[config.mk]
export PLATFORM = ihp-sg13g2
export DESIGN_NAME = countdown_sched
export DESIGN_NICKNAME = d
export VERILOG_FILES = /design/src/rtl/countdown_sched.sv
export SDC_FILE = /design/constraint.sdc
export NUM_CORES = 1
export LEC_CHECK = 0
export BUFFER_PORTS_ARGS = -buffer_cell sg13g2_buf_2
export CAP_MARGIN = 0
export CORE_MARGIN = 24
export CORE_UTILIZATION = 50
export CTS_CLUSTER_SIZE = 8
export DETAILED_ROUTE_END_ITERATION = 7
export PLACE_DENSITY_LB_ADDON = 0.25
export SLEW_MARGIN = 20
export SYNTH_ARGS = -nofsm -noshare
export SYNTH_HDL_FRONTEND = slang
export SYNTH_SLANG_ARGS = --single-unit
[constraint.sdc]
create_clock -name clk -period 1.8 [get_ports clk]
set_input_delay 0.36 -clock clk [delete_from_list [all_inputs] [get_ports clk]]
set_output_delay 0.36 -clock clk [all_outputs]
set_load 0.01 [all_outputs]
[src/rtl/countdown_sched.sv]
// Countdown-timer controller: loads a seconds value, runs it down one second
// per CLK_PER_TICK clocks, and reports ticks, expiry and run/pause status.
//
// Handshake / control semantics: start, pause and clear are plain level inputs
// sampled on every rising clk edge; there is no valid/ready pairing. Per cycle
// the priority is clear > terminal count (tick/done) > pause > start. Every
// output is a flop, so nothing here is combinational from input to output.
module countdown_sched #(
  parameter int CLK_PER_TICK = 50_000_000,
  parameter int SEC_W        = 8
) (
  input  logic             clk,
  input  logic             rst,
  input  logic             start,
  input  logic             pause,
  input  logic             clear,
  input  logic [SEC_W-1:0] load_sec,
  output logic [SEC_W-1:0] sec_left,
  output logic             tick,
  output logic             done,
  output logic             busy,
  output logic [1:0]       state
);

  localparam int PW = (CLK_PER_TICK > 1) ? $clog2(CLK_PER_TICK) : 1;
  localparam logic [PW-1:0] PRE_MAX = PW'(CLK_PER_TICK - 1);

  typedef enum logic [1:0] {
    S_IDLE  = 2'b00,
    S_RUN   = 2'b01,
    S_PAUSE = 2'b10,
    S_DONE  = 2'b11
  } state_t;

  state_t           cur_state, nxt_state;
  logic [PW-1:0]    pre, nxt_pre;
  logic [SEC_W-1:0] nxt_sec;
  logic             nxt_tick, nxt_done;
  logic             terminal;

  // Terminal count only matters while actually running.
  assign terminal = (cur_state == S_RUN) && (pre == PRE_MAX);

  // State and datapath registers; everything visible outside is a flop.
  always_ff @(posedge clk or posedge rst) begin
    if (rst) begin
      cur_state <= S_IDLE;
      pre       <= '0;
      sec_left  <= '0;
      tick      <= 1'b0;
      done      <= 1'b0;
      busy      <= 1'b0;
    end else begin
      cur_state <= nxt_state;
      pre       <= nxt_pre;
      sec_left  <= nxt_sec;
      tick      <= nxt_tick;
      done      <= nxt_done;
      busy      <= (nxt_state == S_RUN) || (nxt_state == S_PAUSE);
    end
  end

  // Next-state decision following the clear > expiry > pause > start order.
  always_comb begin
    nxt_state = cur_state;
    if (clear) begin
      nxt_state = S_IDLE;
    end else begin
      case (cur_state)
        S_IDLE, S_DONE: begin
          if (start) nxt_state = (load_sec != '0) ? S_RUN : S_DONE;
        end
        S_RUN: begin
          if (terminal && (sec_left == SEC_W'(1))) nxt_state = S_DONE;
          else if (pause)                          nxt_state = S_PAUSE;
        end
        S_PAUSE: begin
          if (start) nxt_state = S_RUN;
        end
        default: nxt_state = S_IDLE;
      endcase
    end
  end

  // Next values of prescaler, seconds count and the one-cycle pulses.
  always_comb begin
    nxt_pre  = pre;
    nxt_sec  = sec_left;
    nxt_tick = 1'b0;
    nxt_done = 1'b0;
    if (clear) begin
      nxt_pre = '0;
      nxt_sec = '0;
    end else begin
      case (cur_state)
        S_IDLE, S_DONE: begin
          nxt_pre = '0;
          nxt_sec = '0;
          if (start) begin
            nxt_sec  = load_sec;
            nxt_done = (load_sec == '0);
          end
        end
        S_RUN: begin
          if (terminal) begin
            nxt_pre  = '0;
            nxt_tick = 1'b1;
            if (sec_left != '0) nxt_sec = sec_left - SEC_W'(1);
            nxt_done = (sec_left == SEC_W'(1));
          end else if (!pause) begin
            nxt_pre = pre + PW'(1);
          end
        end
        default: begin
          // PAUSE holds prescaler and seconds until resumed or cleared.
        end
      endcase
    end
  end

  assign state = cur_state;

endmodule
==> metrics.md <==
| Metric | Value |
|---|---|
| Status | `complete, no violations` |
| Max-fanout violation count | `0` |
| Main combinational cell family by area after synthesis | `simple AND/OR/NAND/NOR gates` |
| Core Util, Final | `57.05%` |
| Area delta synth->final | `10.51%` |
| Crit-path max cell delay | `250 ps` |
| H-tree depth | `3` |
| Post-route antenna net violation count | `0` |
| Number of tapcells | `0` |
| Clock latency on the worst-skew pair | `230 ps` |
| FILL cells | `489` |
| Share of the cycle needed by the critical path after routing | `92.31%` |
| Worst clock skew | `4.922 ps` |
| Metal4 wire len | `250 µm` |
| WP data arrival | `1770 ps` |
| Tmin final | `1662 ps` |
| Final non-filler cell total | `353` |
| Worst Tran Pin Value | `449.3 ps` |
| Max-cap violations | `0` |
| Post-CTS setup buffers | `0` |
| Post-synthesis mux area share | `0.8278%` |
| Setup CP Type | `register to register` |
| DPL Wire Length | `6904 µm` |
| First-pass DRT Iterations | `4` |
| Root Driver | `buf_4` |
| RD Place Congestion | `0.4865` |
| Xor/xnor share of the synthesized area | `1.987%` |
| Placed Cells | `341` |
| Worst slack at placement | `156.5 ps` |
| Unrepaired setup endpoints after global routing | `no` |
| Post-synthesis simple-gate area fraction | `32.78%` |
| Setup slack after layout | `138.4 ps` |
| Max rail drop VDD | `2.488 mV` |
| Drt drc | `0` |
| # nets final | `367` |
| Max-slew violations | `0` |
| Vias per std cell | `6.708` |
| Synth Area per Inst | `14.37 µm²` |
| First-pass GRT wire length | `14380 µm` |
| Crit path launch type | `register` |
| Most frequent cells in the layout | `dfrbpq_1 (39), nand2_1 (37), o21ai_1 (31), buf_2 (27), nor2_1 (26)` |
| Worst Path Required | `1910 ps` |
| Mapped Area | `4384 µm²` |
| CP max stage cell | `nand4_1` |
| Wire per inst | `25.13 µm` |
| Metal3 WL | `4076 µm` |
| Final setup vio count | `0` |
| P_leak | `0.2437 µW` |
| Compound-gate portion of the synthesized area | `16.55%` |
| Clock tree buffer depth | `2` |
| Die height | `141.6 µm` |
| Number of global-route vias before repair | `2397` |
| Worst-path cell chain | `nand4_1 > nor3_2 > nand4_1 > buf_1 > buf_1 > a21oi_1 > o21ai_1 > mux2_1` |
| Drt initial violations | `217` |
| # hold bufs at CTS | `0` |
| Largest net degree at the start of global routing | `9` |
| Initial antenna violation count | `0` |
| Most used flip-flop cell after synthesis | `dfrbpq_1` |
| Routed WL | `8870 µm` |
| Most common cell after layout, fill and taps aside | `dfrbpq_1` |
| Hold Path Class | `register to register` |
| Worst Setup End Kind | `register` |
| Die X | `141.6 µm` |
| Hold Vio Cnt, Final | `0` |
| Yosys cell types | `30` |
| Rows | `24` |
| Syn. warnings | `1` |
| WHS | `323.5 ps` |
| Clk slew on worst S/H paths | `40 ps` |
| Total die area | `20060 µm²` |
| PwrDens | `362.5 nW/µm²` |
| Clock sinks | `39` |
| Max transition margin | `82.08%` |
| Diodes inserted | `0` |
| Routed Metal2 length | `4543 µm` |
| CTS tree | `done` |
| Achievable frequency | `601.8 MHz` |
| Layout cell share with drive strength beyond 1 | `11.61%` |
| Synth Net Count | `318` |
| Seq/Total Area, Yosys | `43.59%` |
| #FFs+latches synth | `39` |
| Initial Util | `51.62%` |
| # IOs | `26` |
| Port buffer count | `25` |
| Crit path max fanout | `8` |
| Post-CTS Resized | `0` |
| Core Box Area | `8491 µm²` |
| GRT Overall Usage | `6.430%` |
| TritonCTS buffer count | `9` |
| Setup_tns | `0 ps` |
| Via count | `2368` |
| Overflow after GRT | `0` |
| Mapped Cells | `305` |
[power breakdown]
part | internal, µW | switching, µW | total (µW)
registers | 1200 | 19.1 | 1220
clock network | 185 | 191 | 376
logic | 61.5 | 101 | 162
[routing by layer]
| metal | up-vias | track usage, % | part of all wire, % |
|---|---|---|---|
| Metal3 | 55 | 10.21 | 46 |
| Metal2 | 1103 | 16.17 | 51 |
| Metal1 | 1210 | - | - |
| Metal5 | - | 0 | 0 |
| Metal4 | 0 | 0 | 2.8 |
[area by class of cell]
type                            instances  area (µm²)  share of cell area, %
Sequential cell                        39        1911                  39.44
Clock inverter                          1       5.443                 0.1124
Clock buffer                            9       130.6                  2.697
Timing Repair Buffer                   52       433.6                  8.951
Inverter                               14       78.02                  1.610
Multi-Input combinational cell        238        2286                  47.19
[sequential cells by signal, summed over array words and instances (netlist names)]
| register | count |
|---|---|
| tick | 1 |
| state | 2 |
| sec_left | 8 |
| busy | 1 |
| done | 1 |
| pre | 26 |
[synth_stat cells (all sizes together) (13+ instances only)]
cell    count  area share [%]
dfrbpq     39              44
nor4       14             3.7
inv        14             1.8
nor2       27             4.6
buf        14             2.5
nand2      37             6.1
nor3       18             3.9
a21oi      21             4.3
nand3      13             2.7
nand4      14             3.5
a21o       14             4.1
o21ai      31             6.4
[stage by stage]
stage	area, µm²	total power (µW)
floorplan	4384	1327
global placement	4687	1392
detailed placement	4687	1392
CTS	4823	1766
global route	4844	1829
finish	4844	1756
[cells by family (layout without fill, tap and decap cells)]
family                    after synthesis  after routing
AOI/OAI and AO/OA                      72             72
xor gates and xnor gates                6              6
buffers and inverters                  28             76
DFF                                    39             39
muxes                                   2              2
and+or+nand+nor                       158            158
[critical path, delay by kind of cell (launching register included)]
kind                   cells  cell delay [ps]
AOI/OAI and AO/OA          2              270
buffers and inverters      2              330
muxes                      1              120
DFF                        1              220
and+or+nand+nor            3              600
[final timing paths]
kind,startpoint,end,slack [ps],cells past startpoint
max in group asynchronous,rst,pre[24],890,4
hold reg to reg,pre[14],pre[14],320,1
min in group asynchronous,rst,done,490,2
hold / removal,pre[14],pre[14],320,1
setup reg to reg,pre[22],pre[2],140,8
setup / recovery,pre[22],pre[2],140,8
(Power assumes the default switching activity.)
